--- src/rtl/pll_lock_seq.sv ---
// PLL reset/lock sequencer: holds the PLL in reset, qualifies LOCK, then releases the system reset.
// Optional PLL_AUTO_RELOCK_EN: lock loss in RUN re-runs the PLL instead of faulting.
module pll_lock_seq #(
   parameter int RST_CYCLES    = 16,
   parameter int LOCK_TIMEOUT  = 65535,
   parameter int STABLE_CYCLES = 1024,
   parameter int MAX_RETRY     = 3
) (
   input  logic       clk,
   input  logic       rst_n,
   input  logic       pll_lock,
   output logic       pll_reset,
   output logic       sys_rst_n,
   output logic       ready,
   output logic       fault,
   output logic [2:0] state,
   output logic [7:0] loss_count
);

   localparam int CNT_MAX_A = (RST_CYCLES > LOCK_TIMEOUT) ? RST_CYCLES : LOCK_TIMEOUT;
   localparam int CNT_MAX   = (CNT_MAX_A > STABLE_CYCLES) ? CNT_MAX_A : STABLE_CYCLES;
   localparam int CNT_W     = (CNT_MAX > 1) ? $clog2(CNT_MAX) : 1;
   localparam int RETRY_W   = $clog2(MAX_RETRY + 1);

   localparam logic [CNT_W-1:0]   RST_LAST    = CNT_W'(RST_CYCLES - 1);
   localparam logic [CNT_W-1:0]   TO_LAST     = CNT_W'(LOCK_TIMEOUT - 1);
   localparam logic [CNT_W-1:0]   STABLE_LAST = CNT_W'(STABLE_CYCLES - 1);
   localparam logic [RETRY_W-1:0] RETRY_LAST  = RETRY_W'(MAX_RETRY - 1);

   typedef enum logic [2:0] {
      S_RESET_PLL = 3'd0,
      S_WAIT_LOCK = 3'd1,
      S_STABLE    = 3'd2,
      S_RUN       = 3'd3,
      S_FAULT     = 3'd4
   } state_e;

   state_e             state_q, state_d;
   logic [CNT_W-1:0]   cnt_q, cnt_d;
   logic [RETRY_W-1:0] retry_q, retry_d;
   logic [7:0]         loss_q, loss_d;
   logic               sync1_q, lock_s_q;
   logic               pll_reset_q, sys_rst_n_q, fault_q;

   // pll_lock comes from the PLL's own clock domain; only lock_s_q feeds decisions
   always_ff @(posedge clk or negedge rst_n) begin
      if (!rst_n) begin
         sync1_q  <= 1'b0;
         lock_s_q <= 1'b0;
      end else begin
         sync1_q  <= pll_lock;
         lock_s_q <= sync1_q;
      end
   end

   always_comb begin
      state_d = state_q;
      retry_d = retry_q;
      loss_d  = loss_q;
      case (state_q)
         S_RESET_PLL: begin
            if (cnt_q == RST_LAST) state_d = S_WAIT_LOCK;
         end
         S_WAIT_LOCK: begin
            if (lock_s_q) begin
               state_d = S_STABLE;
            end else if (cnt_q == TO_LAST) begin
               retry_d = retry_q + 1'b1;
               state_d = (retry_q == RETRY_LAST) ? S_FAULT : S_RESET_PLL;
            end
         end
         S_STABLE: begin
            if (!lock_s_q) begin
               state_d = S_WAIT_LOCK;
            end else if (cnt_q == STABLE_LAST) begin
               state_d = S_RUN;
               retry_d = '0;
            end
         end
         S_RUN: begin
            if (!lock_s_q) begin
               if (loss_q != 8'hFF) loss_d = loss_q + 8'd1;
`ifdef PLL_AUTO_RELOCK_EN
               state_d = S_RESET_PLL;
               retry_d = '0;
`else
               state_d = S_FAULT;
`endif
            end
         end
         S_FAULT: begin
            state_d = S_FAULT;
         end
         default: begin
            state_d = S_RESET_PLL;
         end
      endcase
      cnt_d = (state_d != state_q) ? '0 : cnt_q + 1'b1;
   end

   // Outputs decode from the next state so they change on the same edge as state_q
   always_ff @(posedge clk or negedge rst_n) begin
      if (!rst_n) begin
         state_q     <= S_RESET_PLL;
         cnt_q       <= '0;
         retry_q     <= '0;
         loss_q      <= 8'd0;
         pll_reset_q <= 1'b1;
         sys_rst_n_q <= 1'b0;
         fault_q     <= 1'b0;
      end else begin
         state_q     <= state_d;
         cnt_q       <= cnt_d;
         retry_q     <= retry_d;
         loss_q      <= loss_d;
         pll_reset_q <= (state_d == S_RESET_PLL) || (state_d == S_FAULT);
         sys_rst_n_q <= (state_d == S_RUN);
         fault_q     <= (state_d == S_FAULT);
      end
   end

   assign pll_reset  = pll_reset_q;
   assign sys_rst_n  = sys_rst_n_q;
   assign ready      = sys_rst_n_q;
   assign fault      = fault_q;
   assign state      = state_q;
   assign loss_count = loss_q;

endmodule

--- config.mk ---
export PLATFORM = ihp-sg13g2
export DESIGN_NAME = pll_lock_seq
export DESIGN_NICKNAME = d
export VERILOG_FILES = /design/src/rtl/pll_lock_seq.sv
export SDC_FILE = /design/constraint.sdc
export NUM_CORES = 1
export LEC_CHECK = 0
export BUFFER_PORTS_ARGS = -buffer_cell sg13g2_buf_4
export CAP_MARGIN = 20
export CORE_MARGIN = 22
export CORE_UTILIZATION = 57
export DETAILED_ROUTE_END_ITERATION = 8
export PLACE_DENSITY_LB_ADDON = 0.05
export SETUP_SLACK_MARGIN = 0.5
export SYNTH_ARGS = -nofsm -noshare
export SYNTH_HDL_FRONTEND = slang
export SYNTH_SLANG_ARGS = --single-unit
--- constraint.sdc ---
create_clock -name clk -period 1.6 [get_ports clk]
set_input_delay 0.16 -clock clk [delete_from_list [all_inputs] [get_ports clk]]
set_output_delay 0.16 -clock clk [all_outputs]
set_load 0.005 [all_outputs]
--- ihp-sg13g2_excerpts/config.mk ---
# From ihp-sg13g2/config.mk (excerpt)
# A value set with ?= is a default, which the design's own settings replace.
export DONT_USE_CELLS += \
sg13g2_lgcp_1 \
sg13g2_sighold \
sg13g2_slgcp_1 \
sg13g2_dfrbp_2
export IO_PLACER_V ?= Metal2
export IO_PLACER_H ?= Metal3
export MIN_ROUTING_LAYER    ?= Metal2
export MAX_ROUTING_LAYER    ?= Metal5
--- ihp-sg13g2_excerpts/tech.lef ---
# From ihp-sg13g2/lef/sg13g2_tech.lef (excerpt)
LAYER Metal1
  TYPE ROUTING ;
  DIRECTION HORIZONTAL ;
  PITCH 0.42 ;
  WIDTH 0.16 ;
END Metal1
LAYER Metal2
  TYPE ROUTING ;
  DIRECTION VERTICAL ;
  PITCH 0.48 ;
  WIDTH 0.20 ;
END Metal2
LAYER Metal3
  TYPE ROUTING ;
  DIRECTION HORIZONTAL ;
  PITCH 0.42 ;
  WIDTH 0.20 ;
END Metal3
LAYER Metal4
  TYPE ROUTING ;
  DIRECTION VERTICAL ;
  PITCH 0.48 ;
  WIDTH 0.20 ;
END Metal4
LAYER Metal5
  TYPE ROUTING ;
  DIRECTION HORIZONTAL ;
  PITCH 0.42 ;
  WIDTH 0.20 ;
END Metal5
# From ihp-sg13g2/lef/sg13g2_stdcell.lef (excerpt)
SITE CoreSite
  CLASS CORE ;
  SIZE 0.48 BY 3.78 ;
END CoreSite
--- ihp-sg13g2_excerpts/setRC.tcl ---
# From ihp-sg13g2/setRC.tcl (excerpt)
# Resistance in kohm and capacitance in pF, per um of wire. Final timing uses extracted values instead.
set_layer_rc -layer Metal2 -resistance 2.53519E-03 -capacitance 1.69121E-04
set_layer_rc -layer Metal3 -resistance 1.54329E-03 -capacitance 1.82832E-04
set_layer_rc -layer Metal4 -resistance 6.31424E-04 -capacitance 1.66454E-04
set_layer_rc -layer Metal5 -resistance 6.84051E-04 -capacitance 8.57431E-05
set_wire_rc -signal -resistance 2.07259E-03 -capacitance 1.73072E-04
set_wire_rc -clock -resistance 2.48603E-03 -capacitance 1.44812E-04
--- ihp-sg13g2_excerpts/cells.lib ---
/* Parts of the Liberty data used for synthesis and timing (excerpt, values as in the source). It
   holds, for a selection of cell families, the type with the most total area after synthesis (run
   1). Some cells of the worst setup path after layout (run 1) are included. Delay tables are given
   for some arcs of that path. Other cells, attributes and tables are omitted. */
/* ihp-sg13g2/lib/sg13g2_stdcell_typ_1p20V_25C.lib */
library (sg13g2_stdcell_typ_1p20V_25C) {
  delay_model : table_lookup;
  capacitive_load_unit (1,pf);
  leakage_power_unit : "1pW";
  time_unit : "1ns";
  voltage_unit : "1V";
  input_threshold_pct_fall : 50;
  input_threshold_pct_rise : 50;
  nom_temperature : 25;
  nom_voltage : 1.2;
  output_threshold_pct_fall : 50;
  output_threshold_pct_rise : 50;
  slew_lower_threshold_pct_fall : 20;
  slew_lower_threshold_pct_rise : 20;
  slew_upper_threshold_pct_fall : 80;
  slew_upper_threshold_pct_rise : 80;
  operating_conditions (sg13g2_stdcell_typ_1p20V_25C) {
    process : 1;
    temperature : 25;
    voltage : 1.2;
  }
  lu_table_template (TIMING_DELAY_7x7ds1) {
    variable_1 : input_net_transition;
    variable_2 : total_output_net_capacitance;
  }
  cell (sg13g2_dfrbpq_1) {
    area : 48.9888;
    cell_leakage_power : 510.516;
    pin (Q) {
      direction : "output";
      function : "IQ";
    }
    pin (CLK) {
      direction : "input";
      capacitance : 0.00276968;
      rise_capacitance : 0.00296935;
      fall_capacitance : 0.00253673;
    }
    pin (D) {
      direction : "input";
      capacitance : 0.00141962;
      rise_capacitance : 0.00140953;
      fall_capacitance : 0.00142972;
    }
    pin (RESET_B) {
      direction : "input";
      capacitance : 0.00508666;
      rise_capacitance : 0.00509659;
      fall_capacitance : 0.00507838;
    }
    ff (IQ,IQN) {
      clear : "RESET_B'";
      clocked_on : "CLK";
      next_state : "D";
    }
  }
  cell (sg13g2_dfrbpq_2) {
    area : 50.8032;
    pin (Q) {
      direction : "output";
      function : "IQ";
      timing () {
        related_pin : "CLK";
        timing_sense : non_unate;
        timing_type : rising_edge;
        cell_rise (TIMING_DELAY_7x7ds1) {
          index_1 ("0.0186, 0.0966, 0.174, 0.3294, 0.6408, 1.263, 2.5074");
          index_2 ("0.001, 0.0468, 0.078, 0.1296, 0.216, 0.36, 0.6");
          values ( \
            "0.167479, 0.239245, 0.282804, 0.354412, 0.474129, 0.673521, 1.006", \
            "0.205028, 0.276785, 0.320311, 0.392013, 0.511729, 0.711206, 1.04357", \
            "0.230715, 0.302456, 0.345941, 0.417511, 0.537241, 0.736556, 1.0695", \
            "0.269105, 0.340814, 0.384362, 0.455974, 0.575667, 0.774967, 1.10725", \
            "0.3243, 0.396061, 0.439583, 0.511148, 0.630938, 0.830225, 1.16242", \
            "0.400433, 0.47233, 0.515871, 0.587529, 0.707205, 0.906748, 1.23883", \
            "0.502744, 0.575123, 0.618683, 0.690349, 0.810033, 1.00941, 1.34157" \
          );
        }
      }
    }
    pin (CLK) {
      direction : "input";
      capacitance : 0.00277906;
      rise_capacitance : 0.00297907;
      fall_capacitance : 0.00254571;
    }
    pin (D) {
      direction : "input";
      capacitance : 0.00142328;
      rise_capacitance : 0.00141333;
      fall_capacitance : 0.00143324;
    }
    pin (RESET_B) {
      direction : "input";
      capacitance : 0.00513072;
      rise_capacitance : 0.00514108;
      fall_capacitance : 0.00512209;
    }
    ff (IQ,IQN) {
      clear : "RESET_B'";
      clocked_on : "CLK";
      next_state : "D";
    }
  }
  cell (sg13g2_nand2_1) {
    area : 7.2576;
    cell_leakage_power : 81.2456;
    pin (Y) {
      direction : "output";
      function : "!(A*B)";
    }
    pin (A) {
      direction : "input";
      capacitance : 0.00288593;
      rise_capacitance : 0.00292764;
      fall_capacitance : 0.00284422;
    }
    pin (B) {
      direction : "input";
      capacitance : 0.00297812;
      rise_capacitance : 0.00309603;
      fall_capacitance : 0.0028602;
    }
  }
  cell (sg13g2_nand4_1) {
    area : 10.8864;
    pin (Y) {
      direction : "output";
      function : "!(A*B*C*D)";
      timing () {
        related_pin : "D";
        timing_sense : negative_unate;
        timing_type : combinational;
        cell_fall (TIMING_DELAY_7x7ds1) {
          index_1 ("0.0186, 0.0966, 0.174, 0.3294, 0.6408, 1.263, 2.5074");
          index_2 ("0.001, 0.0234, 0.039, 0.0648, 0.108, 0.18, 0.3");
          values ( \
            "0.0829563, 0.26089, 0.383439, 0.585524, 0.924268, 1.4886, 2.429", \
            "0.108794, 0.289985, 0.412895, 0.615797, 0.954387, 1.51909, 2.45905", \
            "0.1265, 0.313436, 0.436884, 0.639755, 0.978807, 1.54337, 2.48389", \
            "0.15249, 0.354015, 0.480567, 0.684932, 1.02435, 1.58912, 2.53059", \
            "0.187634, 0.422377, 0.557601, 0.77073, 1.11463, 1.68012, 2.62139", \
            "0.228723, 0.531543, 0.685669, 0.918641, 1.28188, 1.86062, 2.80524", \
            "0.284925, 0.693449, 0.885356, 1.15815, 1.56272, 2.18255, 3.1595" \
          );
        }
      }
    }
    pin (A) {
      direction : "input";
      capacitance : 0.00287103;
      rise_capacitance : 0.00290247;
      fall_capacitance : 0.00283958;
    }
    pin (B) {
      direction : "input";
      capacitance : 0.00301034;
      rise_capacitance : 0.00310698;
      fall_capacitance : 0.00291369;
    }
    pin (C) {
      direction : "input";
      capacitance : 0.00302907;
      rise_capacitance : 0.00313842;
      fall_capacitance : 0.00291972;
    }
    pin (D) {
      direction : "input";
      capacitance : 0.00299934;
      rise_capacitance : 0.00312127;
      fall_capacitance : 0.00287742;
    }
  }
  cell (sg13g2_nor2_1) {
    area : 7.2576;
    cell_leakage_power : 82.9235;
    pin (Y) {
      direction : "output";
      function : "!(A+B)";
    }
    pin (A) {
      direction : "input";
      capacitance : 0.00304068;
      rise_capacitance : 0.00301218;
      fall_capacitance : 0.00306918;
    }
    pin (B) {
      direction : "input";
      capacitance : 0.00291906;
      rise_capacitance : 0.00299277;
      fall_capacitance : 0.00284534;
    }
  }
  cell (sg13g2_o21ai_1) {
    area : 9.072;
    cell_leakage_power : 126.64;
    pin (Y) {
      direction : "output";
      function : "!((A1+A2)*B1)";
    }
    pin (A1) {
      direction : "input";
      capacitance : 0.00337155;
      rise_capacitance : 0.00346418;
      fall_capacitance : 0.00327892;
    }
    pin (A2) {
      direction : "input";
      capacitance : 0.0033406;
      rise_capacitance : 0.00352754;
      fall_capacitance : 0.00315366;
    }
    pin (B1) {
      direction : "input";
      capacitance : 0.00320963;
      rise_capacitance : 0.00329962;
      fall_capacitance : 0.00311964;
    }
  }
  cell (sg13g2_xor2_1) {
    area : 14.5152;
    cell_leakage_power : 184.817;
    pin (X) {
      direction : "output";
      function : "(A^B)";
    }
    pin (A) {
      direction : "input";
      capacitance : 0.00574527;
      rise_capacitance : 0.00581365;
      fall_capacitance : 0.00567688;
    }
    pin (B) {
      direction : "input";
      capacitance : 0.00513561;
      rise_capacitance : 0.00521677;
      fall_capacitance : 0.00505445;
    }
  }
}
# Yosys cells after proc, flatten, opt, wreduce, memory -nomap -nowiden
# Index checks and enable logic that the tools add are counted.
# Widths: inputs -> output; s select.
[op_classes]
addsub = 3
eq_ne = 16
mux = 14
bitwise = 1
reduce_logical = 6
[op_table]
columns = ["operator", "n"]
rows = [
  ["$mux 3", 7],
  ["$add 16x1->16 const B", 1],
  ["$eq 16x10->1 const B", 1],
  ["$eq 16x16->1 const B", 1],
  ["$eq 16x4->1 const B", 1],
  ["$mux 16", 1],
  ["$pmux 3 s5", 1],
  ["$eq 3x2->1 const B", 3],
  ["$add 8x1->8 const B", 1],
  ["$mux 2", 4],
  ["$ne 2x2->1 const B", 4],
  ["$ne 8x8->1 const B", 1],
  ["$eq 3x3->1 const B", 2],
  ["$logic_not 3->1", 2],
  ["$reduce_and 5->1", 1],
  ["$pmux 2 s2", 1],
  ["$eq 3x1->1 const B", 1],
  ["$ne 3x3->1", 1],
  ["$reduce_and 3->1", 1],
  ["$add 2x1->2 const B", 1],
  ["$eq 2x2->1 const B", 1],
  ["$reduce_bool 2->1", 1],
  ["$logic_or 1x1->1", 1],
  ["$not 1->1", 1],
]
[totals]
register_bits = 34
in_bits = 3
output_inout_bits = 15
wordCells = 49

# Logic depth before layout (Yosys ltp)
# Gate-level depths: netlist (run 1).
[logic_depth]
word_depth = 7
mapped_depth = 6
depth_no_buf = 5

# Least setup slack after synthesis (run 1)
# No wires, ideal clock.
[synth_timing]
kind = "reg2reg"
start = "register cnt_q[4]"
end = "register cnt_q[14]"
setup_ns = 0.118
arrival_ns = 1.085
t_required_ns = 1.482
path_slack_ns = 0.397
path_stages_with_launch = 6
path_buffers = 0
period_less_slack_ns = 1.203
path_cell_list = "dfrbpq_1 nand4_1 nor4_1 and3_1 xnor2_1 nor2_1"
[synth_via]
elab_chain_cells = 6
elab_cells_between_ends = 12
[synth_lines]
columns = ["item", "line_no", "rtl"]
rows = [
  ["from (decl)", "39", "logic [CNT_W-1:0] cnt_q, cnt_d;"],
  ["from (signal assigned)", "113", "cnt_q <= cnt_d;"],
  ["$eq 16x10->1 or $eq 16x16->1 (tied branches)", "75, 67", ""],
  ["$mux 3 (on tied branches)", "75, 67", ""],
  ["$mux 3 (on tied branches)", "73, 65", ""],
  ["$pmux 3 s5", "60", "case (state_q)"],
  ["$ne 3x3->1", "98", "cnt_d = (state_d != state_q) ? '0 : cnt_q + 1'b1;"],
  ["$mux 16 *", "98", ""],
  ["named net cnt_d[14]", "39", ""],
]
# The timed path passes the listed nets; every way through them passes the cells marked *.
# A chain may end at the register's enable or synchronous reset.

# Worst setup path in the final report (run 1)
[layout_timing]
start = "register cnt_q[6]"
end = "register cnt_q[11]"
# Same word-level chain as after synthesis.

# Use of the excerpt's cells after synthesis (run 1)
[synth_cells_by_type]
columns = ["cell", "n", "area_um2"]
rows = [
  ["dfrbpq_1", 33, 1616.6],
  ["nor2_1", 24, 174.2],
  ["xor2_1", 11, 159.7],
  ["nand2_1", 14, 101.6],
  ["nand4_1", 8, 87.1],
  ["o21ai_1", 6, 54.4],
  ["other types (22)", 63, 694.9],
  ["total", 159, 2888.5],
]

# Slew, load and delay along the final worst setup path (run 1)
# Extracted parasitics: loads include the wires, and delays are computed at the effective capacitance, not at the whole load.
[layout_launch]
kind = "reg2reg"
launch_clock_arrival_ns = 0.2169
[layout_arcs]
columns = ["cell", "pins", "edge_in_out", "input_wire_delay_ns", "input_transition_ns", "fanout", "load_pF", "cell_delay_ns"]
rows = [
  ["dfrbpq_2", "CLK -> Q", "rise -> rise", 0.0000, 0.0390, 2, 0.0087, 0.1894],
  ["nand4_1", "D -> Y", "rise -> fall", 0.0001, 0.0326, 2, 0.0076, 0.1397],
  ["buf_2", "A -> X", "fall -> fall", 0.0001, 0.1175, 2, 0.0125, 0.1196],
  ["buf_1", "A -> X", "fall -> fall", 0.0002, 0.0343, 1, 0.0075, 0.0753],
  ["buf_1", "A -> X", "fall -> fall", 0.0001, 0.0326, 2, 0.0112, 0.0836],
  ["nor3_2", "A -> Y", "fall -> rise", 0.0001, 0.0433, 2, 0.0153, 0.1416],
  ["nand2_1", "B -> Y", "rise -> fall", 0.0003, 0.1309, 1, 0.0093, 0.1078],
  ["xor2_1", "B -> X", "fall -> fall", 0.0002, 0.0752, 1, 0.0117, 0.1330],
  ["nor2_2", "A -> Y", "fall -> rise", 0.0002, 0.0907, 1, 0.0046, 0.0726],
]
[layout_path_end]
arrival_ns = 1.2808
t_required_ns = 1.6995
path_slack_ns = 0.4187

==> results.tsv, run 1 <==
stage	metric	value	unit
hold_path	hold_path.class	input port to flip-flop	
sta	setup_violations	0	
worst_setup_path	critical_path_class	flip-flop to flip-flop	
sta	min_period_over_period	0.7383	
pwr	power	2.227	mW
worst_setup_path	path_buf_inv	3	
clock_network	cts.sinks	33	
floorplanning	num_rows	18	
final_layout	areaGrowthSynthToFinish	25.13	%
clock_network	cts_tree	built	
logic_synthesis	synth-main-ff-cell	dfrbpq_1	
detailed_routing	ant_nets	0	
clock_network	clk_path_buf_depth	2	
place	place.gp.congestion	0.4703	
final_layout	n_fill_cell	215	
logic_synthesis	synthTopCellsByCount	dfrbpq_1 (33), nor2_1 (24), nand2_1 (14)	
place	dp_hpwl	3.402	mm
logic_synthesis	ys_seq_area_frac	0.5597	
sta	fin_ws	0.4187	ns
sta	fin_skew	0.005085	ns
clock_network	path_clk_slew	0.04	ns
logic_synthesis	synth_nets	162	
final_layout	antenna_cells	0	
sta	period_needed	1.181	ns
worst_setup_path	slowest_stage	dfrbpq_2	
clock_network	insertion_delay	0.22	ns
floorplanning	die-area	13270	um2
worst_setup_path	crit_path_cell_trace	nand4_1, buf_2, buf_1, buf_1, nor3_2, nand2_1, xor2_1, nor2_2	
sta	slew_violations	0	
worst_setup_path	critPathRequiredTime	1.70	ns
grt	grt_pass1_wl	7.632	mm
logic_synthesis	ys_warn_count	1	
sta	fin_setup_tns	0	ns
worst_setup_path	start_kind	flip-flop	
outcome	status	complete, no violations	
logic_synthesis	syn_inst	159	
worst_setup_path	cp-end-kind	flip-flop	
floorplanning	core_area	4834	um2
grt	grt_pass1_vias	1261	
detailed_routing	wl	5.082	mm
logic_synthesis	synth.most_common_cell	dfrbpq_1	
final_layout	drive_gt1_frac	0.2995	
floorplanning	die_w	115.2	um
logic_synthesis	yosys.area.top_type	dfrbpq_1	
worst_setup_path	crit_fanout	2	
detailed_routing	drt_iter0_drc	72	
worst_setup_path	max_stage_delay	0.19	ns
final_layout	nets	215	
logic_synthesis	synth.distinct_cells	28	
sta	slew_headroom	0.9080	
pwr	p_leak	97.54	nW
detailed_routing	vias	1289	
logic_synthesis	synth_seq_cells	33	
clock_network	clock_tree.root_cell	buf_4	
place	port_buffers	17	
pwr	pwr_density_cell	616.2	nW/um2
floorplanning	ios	18	
floorplanning	die_h	115.2	um
sta	hold_viol	0	
grt	grt_max_degree	9	
worst_setup_path	critPathMostFrequentCell	buf_1	
pwr	peakVddDrop	0.005660	V
grt	grt-ovfl-total	0	
final_layout	multi_input_area	1261	um2
floorplanning	start_util	0.5976	
floorplanning	tap_cells	0	
worst_setup_path	path_delay_family	simple AND/OR/NAND/NOR gates	
sta	drv_fanout	0	
place	post-place-ws	0.2803	ns
grt	antenna_found_initial	0	
detailed_routing	routed_via_density	5.940	
logic_synthesis	syn-mean-instance-area	18.17	um2
logic_synthesis	synth_top_area_share	0.5597	
final_layout	regArea	1635	um2
run	maxCapViolCount	0	
clock_network	h-tree-depth	3	
detailed_routing	drc	0	
logic_synthesis	syn_area	2889	um2
worst_setup_path	cp_data_arrival_time	1.28	ns
clock_network	cts_made_buffers	9	
sta	rsz0062_at_grt	yes	
grt	track_usage	0.05442	
detailed_routing	drt_first_pass_iters	4	
sta	tightest_slew	0.2308	ns
sta	max_freq	846.5	MHz
detailed_routing	wl_per_cell	23.42	um
logic_synthesis	synth_area_leaders	dfrbpq_1 (56%), nor2_1 (6.0%), xor2_1 (5.5%)	
-- layout by cell type (no fill, tap or decap) --
cell,n
buf_8,2
a21o_1,1
xnor2_1,10
nor3_2,2
and3_1,2
a21oi_2,1
dfrbpq_2,10
nand3_1,7
dfrbpq_1,23
nor2b_1,2
a221oi_1,1
nand2_2,3
a22oi_1,1
buf_1,20
inv_1,14
nor4_1,4
nor4_2,3
buf_4,26
a21oi_1,1
nor3_1,5
nand2_1,12
xor2_1,11
buf_2,8
nand4_1,8
nor2_2,10
and2_1,1
nor2_1,14
nand2b_1,2
mux2_1,2
nand3b_1,1
and4_1,3
o21ai_1,6
or2_1,1
-- flip-flops by register name (all words and copies together) (netlist names) --
name,count
sync1_q,1
state,2
retry_q,2
fault,1
pll_reset,1
ready,1
lock_s_q,1
loss_count,8
cnt_q,16
-- where the power goes --
group / internal [mW] / total (mW) / switching [mW]
Clock: 0.219 / 0.430 / 0.211
Sequential: 1.29 / 1.38 / 0.0853
Combinational: 0.208 / 0.417 / 0.208
-- per-layer routing --
layer / wire, um / track usage / vias to the layer above
Metal1: - / - / 679
Metal2: 2642 / 0.1367 / 573
Metal3: 2238 / 0.08726 / 37
Metal4: 201 / 0 / 0
Metal5: 0 / 0 / -
-- metrics by stage --
stage                     cells    util  area, um2  hold WS (ns)
after floorplan             159       -       2907        0.1836
after detailed placement    179  0.6539       3161        0.1923
final                       217  0.7477       3614       0.02765
after global placement      179  0.6539       3161        0.1915
after global routing        217  0.7477       3614      0.005855
after CTS                   209  0.7166       3464       0.02064
-- path summary, 6_finish.rpt --
kind                       slack, ns                from                         to  cells after the start
min                             0.03            pll_lock          sync1_q$_DFF_PN0_                      1
min in group asynchronous       0.15               rst_n         cnt_q[9]$_DFF_PN0_                      1
max in group asynchronous       1.00               rst_n  loss_count[4]$_DFFE_PN0P_                      3
min reg2reg                     0.20   sync1_q$_DFF_PN0_         lock_s_q$_DFF_PN0_                      0
max                             0.42  cnt_q[6]$_DFF_PN0_        cnt_q[11]$_DFF_PN0_                      8
max reg2reg                     0.42  cnt_q[6]$_DFF_PN0_        cnt_q[11]$_DFF_PN0_                      8
-- area by class of cell --
cell class | instances | area share
clock buffers | 9 | 0.03614
clock inverters | 7 | 0.01054
inverters | 7 | 0.01054
multi-input cells | 114 | 0.3489
flip-flops and latches | 33 | 0.4523
repair buffers | 47 | 0.1416
-- cell families (layout without fill, tap and decap cells) --
group / after synthesis / in the layout / share of synthesized area
xor+xnor: 21 / 21 / 0.1055
compound gates: 11 / 11 / 0.04019
simple gates: 80 / 80 / 0.2506
mux: 2 / 2 / 0.01256
flops: 33 / 33 / 0.5597
buf+inv: 12 / 70 / 0.03141
-- what timing repair did --
| item | in CTS | in global routing |
|---|---|---|
| hold buffers | 0 | 0 |
| pin swaps | 5 | 15 |
| hold endpoints to repair | 0 | 0 |
| setup buffers | 14 | 8 |
| endpoints found under the setup margin | 22 | 26 |
| gates resized for setup | 9 | 21 |
No activity file was read; power rests on OpenSTA's default activity.
==> run 2, diff against run 1 <==
--- a/config.mk
+++ b/config.mk
@@ -8,7 +8,7 @@
 export BUFFER_PORTS_ARGS = -buffer_cell sg13g2_buf_4
 export CAP_MARGIN = 20
 export CORE_MARGIN = 22
-export CORE_UTILIZATION = 57
+export CORE_UTILIZATION = 51
 export DETAILED_ROUTE_END_ITERATION = 8
 export PLACE_DENSITY_LB_ADDON = 0.05
 export SETUP_SLACK_MARGIN = 0.5
==> constraint.sdc (replaced) <==
create_clock -name clk -period 1 [get_ports clk]
set_input_delay 0.1 -clock clk [delete_from_list [all_inputs] [get_ports clk]]
set_output_delay 0.1 -clock clk [all_outputs]
set_load 0.005 [all_outputs]
==> results.tsv, run 2 (synthesis results as in run 1) <==
stage	metric	value	unit
floorplanning	core_area	5378	um2
worst_setup_path	path_buf_inv	2	
floorplanning	die-area	14220	um2
worst_setup_path	crit_path_cell_trace	nand4_1, nor4_2, buf_1, buf_2, and4_1, o21ai_1, o21ai_1	
sta	tightest_slew	0.2318	ns
worst_setup_path	ff2ff_path_depth	7	
sta	hold_slack	0.08566	ns
final_layout	nets	257	
grt	track_usage	0.05662	
sta	min_period_over_period	1.139	
grt	grt-ovfl-total	0	
sta	slew_violations	0	
hold_path	hold_path.class	input port to async pin	
final_layout	regMostFlops	cnt_q	
grt	use_metal3	0.08756	
floorplanning	num_rows	19	
floorplanning	start_util	0.5371	
place	port_buffers	17	
clock_network	cts_made_buffers	9	
detailed_routing	vias	1457	
worst_setup_path	cp-end-kind	flip-flop	
final_layout	drive_gt1_frac	0.3320	
clock_network	h-tree-depth	3	
detailed_routing	drc	0	
clock_network	clock_tree.root_cell	buf_4	
clock_network	clk_path_buf_depth	2	
grt	grt_pass1_vias	1476	
sta	max_freq	878.2	MHz
floorplanning	ios	18	
final_layout	areaGrowthSynthToFinish	43.47	%
detailed_routing	routed_via_density	5.625	
final_layout	final_common_cell	buf_1	
sta	fin_skew	0.006017	ns
grt	antenna_found_initial	0	
final_layout	n_fill_cell	217	
clock_network	cts_tree	built	
sta	rsz0062_at_grt	yes	
floorplanning	die_h	119.3	um
clock_network	path_clk_slew	0.04	ns
outcome	status	finished, violations left	
place	post-place-ws	-0.1435	ns
clock_network	insertion_delay	0.22	ns
run	maxCapViolCount	0	
outcome	violations	negative setup slack	
final_layout	antenna_cells	0	
worst_setup_path	start_kind	flip-flop	
detailed_routing	wl_per_cell	22.02	um
grt	grt_max_degree	9	
sta	drv_fanout	0	
clock_network	cts.sinks	33	
sta	fin_ws	-0.1388	ns
sta	slew_headroom	0.9076	
detailed_routing	wl	5.703	mm
worst_setup_path	critPathMostFrequentCell	o21ai_1	
worst_setup_path	max_stage_delay	0.22	ns
floorplanning	tap_cells	0	
worst_setup_path	crit_fanout	2	
detailed_routing	ant_nets	0	
worst_setup_path	cp_data_arrival_time	1.23	ns
grt	use_metal4	0	
pwr	peakVddDrop	0.007165	V
final_layout	layout_common_cells	buf_1 (56), dfrbpq_2 (18), buf_8 (18)	
sta	hold_viol	0	
detailed_routing	drt_first_pass_iters	4	
floorplanning	die_w	119.3	um
sta	setup_violations	23	
place	place.gp.congestion	0.4894	
pwr	pwr_density_cell	936.4	nW/um2
worst_setup_path	critPathRequiredTime	1.09	ns
grt	grt_pass1_wl	8.856	mm
place	dp_hpwl	3.836	mm
worst_setup_path	cp_num_cells	7	
pwr	p_leak	112.7	nW
worst_setup_path	slowest_stage	nor4_2	
detailed_routing	drt_iter0_drc	78	
worst_setup_path	path_delay_family	simple AND/OR/NAND/NOR gates	
grt	busiest_layer	Metal2	
final_layout	largest_reg_flops	16	
grt	grt_use_metal2	0.1464	
sta	period_needed	1.139	ns
worst_setup_path	critical_path_class	flip-flop to flip-flop	
sta	fin_setup_tns	-1.531	ns
[run 2: path summary, 6_finish.rpt]
check	slack (ns)	from	end
setup / recovery	-0.14	cnt_q[15]$_DFF_PN0_	fault$_DFF_PN0_
hold / removal	0.09	rst_n	cnt_q[3]$_DFF_PN0_
setup reg to reg	-0.14	cnt_q[15]$_DFF_PN0_	fault$_DFF_PN0_
hold reg to reg	0.19	sync1_q$_DFF_PN0_	lock_s_q$_DFF_PN0_
max in group asynchronous	0.62	rst_n	cnt_q[11]$_DFF_PN0_
min in group clk	0.19	sync1_q$_DFF_PN0_	lock_s_q$_DFF_PN0_
[run 2: power breakdown]
part | switching [mW] | total [mW] | internal [mW]
sequential | 0.123 | 2.20 | 2.07
clock | 0.335 | 0.686 | 0.351
combinational | 0.433 | 0.998 | 0.565
total | 0.891 | 3.88 | 2.99
[run 2: timing repair]
action | in CTS | in global routing
setup buffers | 16 | 8
pin swaps | 14 | 7
endpoints found under the setup margin | 46 | 46
endpoints found under the hold margin | 1 | 0
gates resized for setup | 42 | 6
hold buffers | 1 | 0
[run 2: final cells by class]
| cell class | instances | area (um2) | share of cell area |
|---|---|---|---|
| clock inverter | 7 | 38.10 | 0.009194 |
| inverter | 7 | 39.92 | 0.009632 |
| multi-input combinational | 114 | 1295 | 0.3126 |
| sequential | 33 | 1649 | 0.3980 |
| clock buffer | 9 | 130.6 | 0.03152 |
| timing repair buffer | 89 | 990.7 | 0.2391 |
[run 2: stage by stage]
stage               instance area, um2  std cells  power (mW)  utilization
CTS                               4052        251       3.826       0.7534
global placement                  3511        218       2.847       0.6528
global route                      4144        259       4.035       0.7706
floorplan                         2954        159       2.561            -
finish                            4144        259       3.880       0.7706
detailed placement                3511        218       2.872       0.6528
[run 2: layer usage]
metal | up-vias | share of wire | wire length (um)
Metal3 | 22 | 0.42 | 2382
Metal4 | 0 | 0.016 | 94
Metal5 | - | 0 | 0
Metal2 | 669 | 0.57 | 3227
Metal1 | 766 | - | -
==> run 3, diff against run 2 <==
--- a/config.mk
+++ b/config.mk
@@ -8,7 +8,7 @@
 export BUFFER_PORTS_ARGS = -buffer_cell sg13g2_buf_4
 export CAP_MARGIN = 20
 export CORE_MARGIN = 22
-export CORE_UTILIZATION = 51
+export CORE_UTILIZATION = 57
 export DETAILED_ROUTE_END_ITERATION = 8
 export PLACE_DENSITY_LB_ADDON = 0.05
 export SETUP_SLACK_MARGIN = 0.5
==> constraint.sdc (replaced) <==
create_clock -name clk -period 1.3 [get_ports clk]
set_input_delay 0.13 -clock clk [delete_from_list [all_inputs] [get_ports clk]]
set_output_delay 0.13 -clock clk [all_outputs]
set_load 0.1 [all_outputs]
==> results.tsv, run 3 (synthesis results as in run 1) <==
stage	metric	value	unit
outcome	status	complete, no violations	
detailed_routing	routed_via_density	5.951	
clock_network	insertion_delay	0.23	ns
final_layout	drive_gt1_frac	0.4036	
final_layout	final_common_cell	buf_1	
grt	busiest_layer	Metal2	
sta	max_freq	898.5	MHz
detailed_routing	drt_iter0_drc	85	
place	post-place-ws	0.1237	ns
floorplanning	core_area	4834	um2
detailed_routing	drt_first_pass_iters	4	
floorplanning	ios	18	
clock_network	clk_path_buf_depth	2	
floorplanning	die-area	13270	um2
final_layout	antenna_cells	0	
clock_network	cts_tree	built	
sta	slew_headroom	0.9150	
clock_network	cts.sinks	33	
place	port_buffers	17	
final_layout	layout_common_cells	buf_1 (25), buf_4 (24), dfrbpq_2 (22)	
place	place.gp.congestion	0.4710	
final_layout	regMostFlops	cnt_q	
sta	drv_fanout	0	
pwr	peakVddDrop	0.008019	V
sta	fin_ws	0.1871	ns
pwr	p_leak	90.79	nW
worst_setup_path	cp_data_arrival_time	1.20	ns
worst_setup_path	cp-end-kind	flip-flop	
pwr	pwr_density_cell	814.7	nW/um2
sta	rsz0062_at_grt	yes	
final_layout	final_core_util	0.7815	
place	dpl.cell_count	183	
final_layout	n_fill_cell	209	
floorplanning	start_util	0.5976	
grt	use_metal3	0.08221	
clock_network	path_clk_slew	0.04	ns
grt	antenna_found_initial	0	
worst_setup_path	rrSetupSlack	0.19	ns
final_layout	nets	221	
worst_setup_path	start_kind	flip-flop	
final_layout	regArea	1657	um2
pwr	power	3.077	mW
grt	use_metal4	0.002253	
floorplanning	num_rows	18	
worst_setup_path	critPathRequiredTime	1.39	ns
detailed_routing	vias	1327	
final_layout	areaGrowthSynthToFinish	30.78	%
detailed_routing	dr_wl_metal3	2.118	mm
sta	setup_violations	0	
hold_path	hold_path.class	input port to async pin	
grt	grt_pass1_vias	1310	
place	place_area	3237	um2
final_layout	multi_input_area	1317	um2
grt	track_usage	0.05780	
floorplanning	tap_cells	0	
detailed_routing	wl	5.193	mm
final_layout	stdcell_count	223	
detailed_routing	metal2Wirelength	2.795	mm
sta	tightest_slew	0.2132	ns
worst_setup_path	ff2ff_path_depth	5	
run	maxCapViolCount	0	
grt	grt_use_metal2	0.1570	
grt	grt_max_degree	9	
sta	hold_slack	0.1136	ns
floorplanning	die_h	115.2	um
sta	period_needed	1.113	ns
final_layout	design_area	3778	um2
sta	slew_violations	0	
detailed_routing	drc	0	
sta	fin_setup_tns	0	ns
detailed_routing	wl_metal4	266	um
clock_network	cts_made_buffers	9	
place	dp_hpwl	3.403	mm
grt	grt_pass1_wl	8.078	mm
sta	fin_skew	0.009377	ns
clock_network	clock_tree.root_cell	buf_4	
grt	grt-ovfl-total	0	
detailed_routing	wl_per_cell	23.29	um
sta	min_period_over_period	0.8561	
detailed_routing	ant_nets	0	
worst_setup_path	crit_fanout	4	
clock_network	h-tree-depth	3	
sta	hold_viol	0	
final_layout	largest_reg_flops	16	
worst_setup_path	r2r_start	cnt_q[3]$_DFF_PN0_	
worst_setup_path	r2r-end	pll_reset$_DFF_PN1_	
worst_setup_path	critical_path_class	flip-flop to flip-flop	
floorplanning	die_w	115.2	um
[run 3: power by group]
group,switching (mW),internal [mW],total (mW)
clock,0.254,0.269,0.523
combinational,0.511,0.325,0.835
sequential,0.114,1.60,1.72
total,0.879,2.20,3.08
[run 3: final cells by class]
cell class	instances	share of cell area
clock inverter	7	0.01009
multi-input combinational	114	0.3487
sequential	33	0.4385
inverter	7	0.01009
timing repair buffer	53	0.1580
clock buffer	9	0.03458
[run 3: critical path, cell delays in order (launching register included)]
cell and delay, ns:
dfrbpq_2 0.21, nand4_1 0.14, nor4_2 0.22, nand2_2 0.10, a221oi_1 0.24, nand2_1 0.08
[run 3: worst max-delay path by stage]
stage,start,end,slack (ns),cells after the start
2_1_floorplan,cnt_q[6]$_DFF_PN0_,cnt_q[12]$_DFF_PN0_,0.17,6
3_3_place_gp,cnt_q[5]$_DFF_PN0_,cnt_q[14]$_DFF_PN0_,0.12,6
3_5_place_dp,cnt_q[5]$_DFF_PN0_,cnt_q[14]$_DFF_PN0_,0.12,6
4_1_cts,cnt_q[7]$_DFF_PN0_,cnt_q[14]$_DFF_PN0_,0.20,6
5_1_grt,cnt_q[6]$_DFF_PN0_,retry_q[1]$_DFFE_PN0P_,0.09,6
6_report,cnt_q[3]$_DFF_PN0_,pll_reset$_DFF_PN1_,0.19,5
[run 3: per-layer routing]
metal / vias to the layer above / share of wire
Metal5: - / 0.0023
Metal4: 2 / 0.051
Metal3: 44 / 0.41
Metal2: 589 / 0.54
Metal1: 692 / -
[run 3: timing repair]
item | in CTS | in global routing
pin swaps | 21 | 15
hold buffers | 1 | 0
cloned | 0 | 0
gates resized for setup | 30 | 12
setup buffers | 15 | 8
endpoints found under the hold margin | 1 | 0
endpoints found under the setup margin | 32 | 31
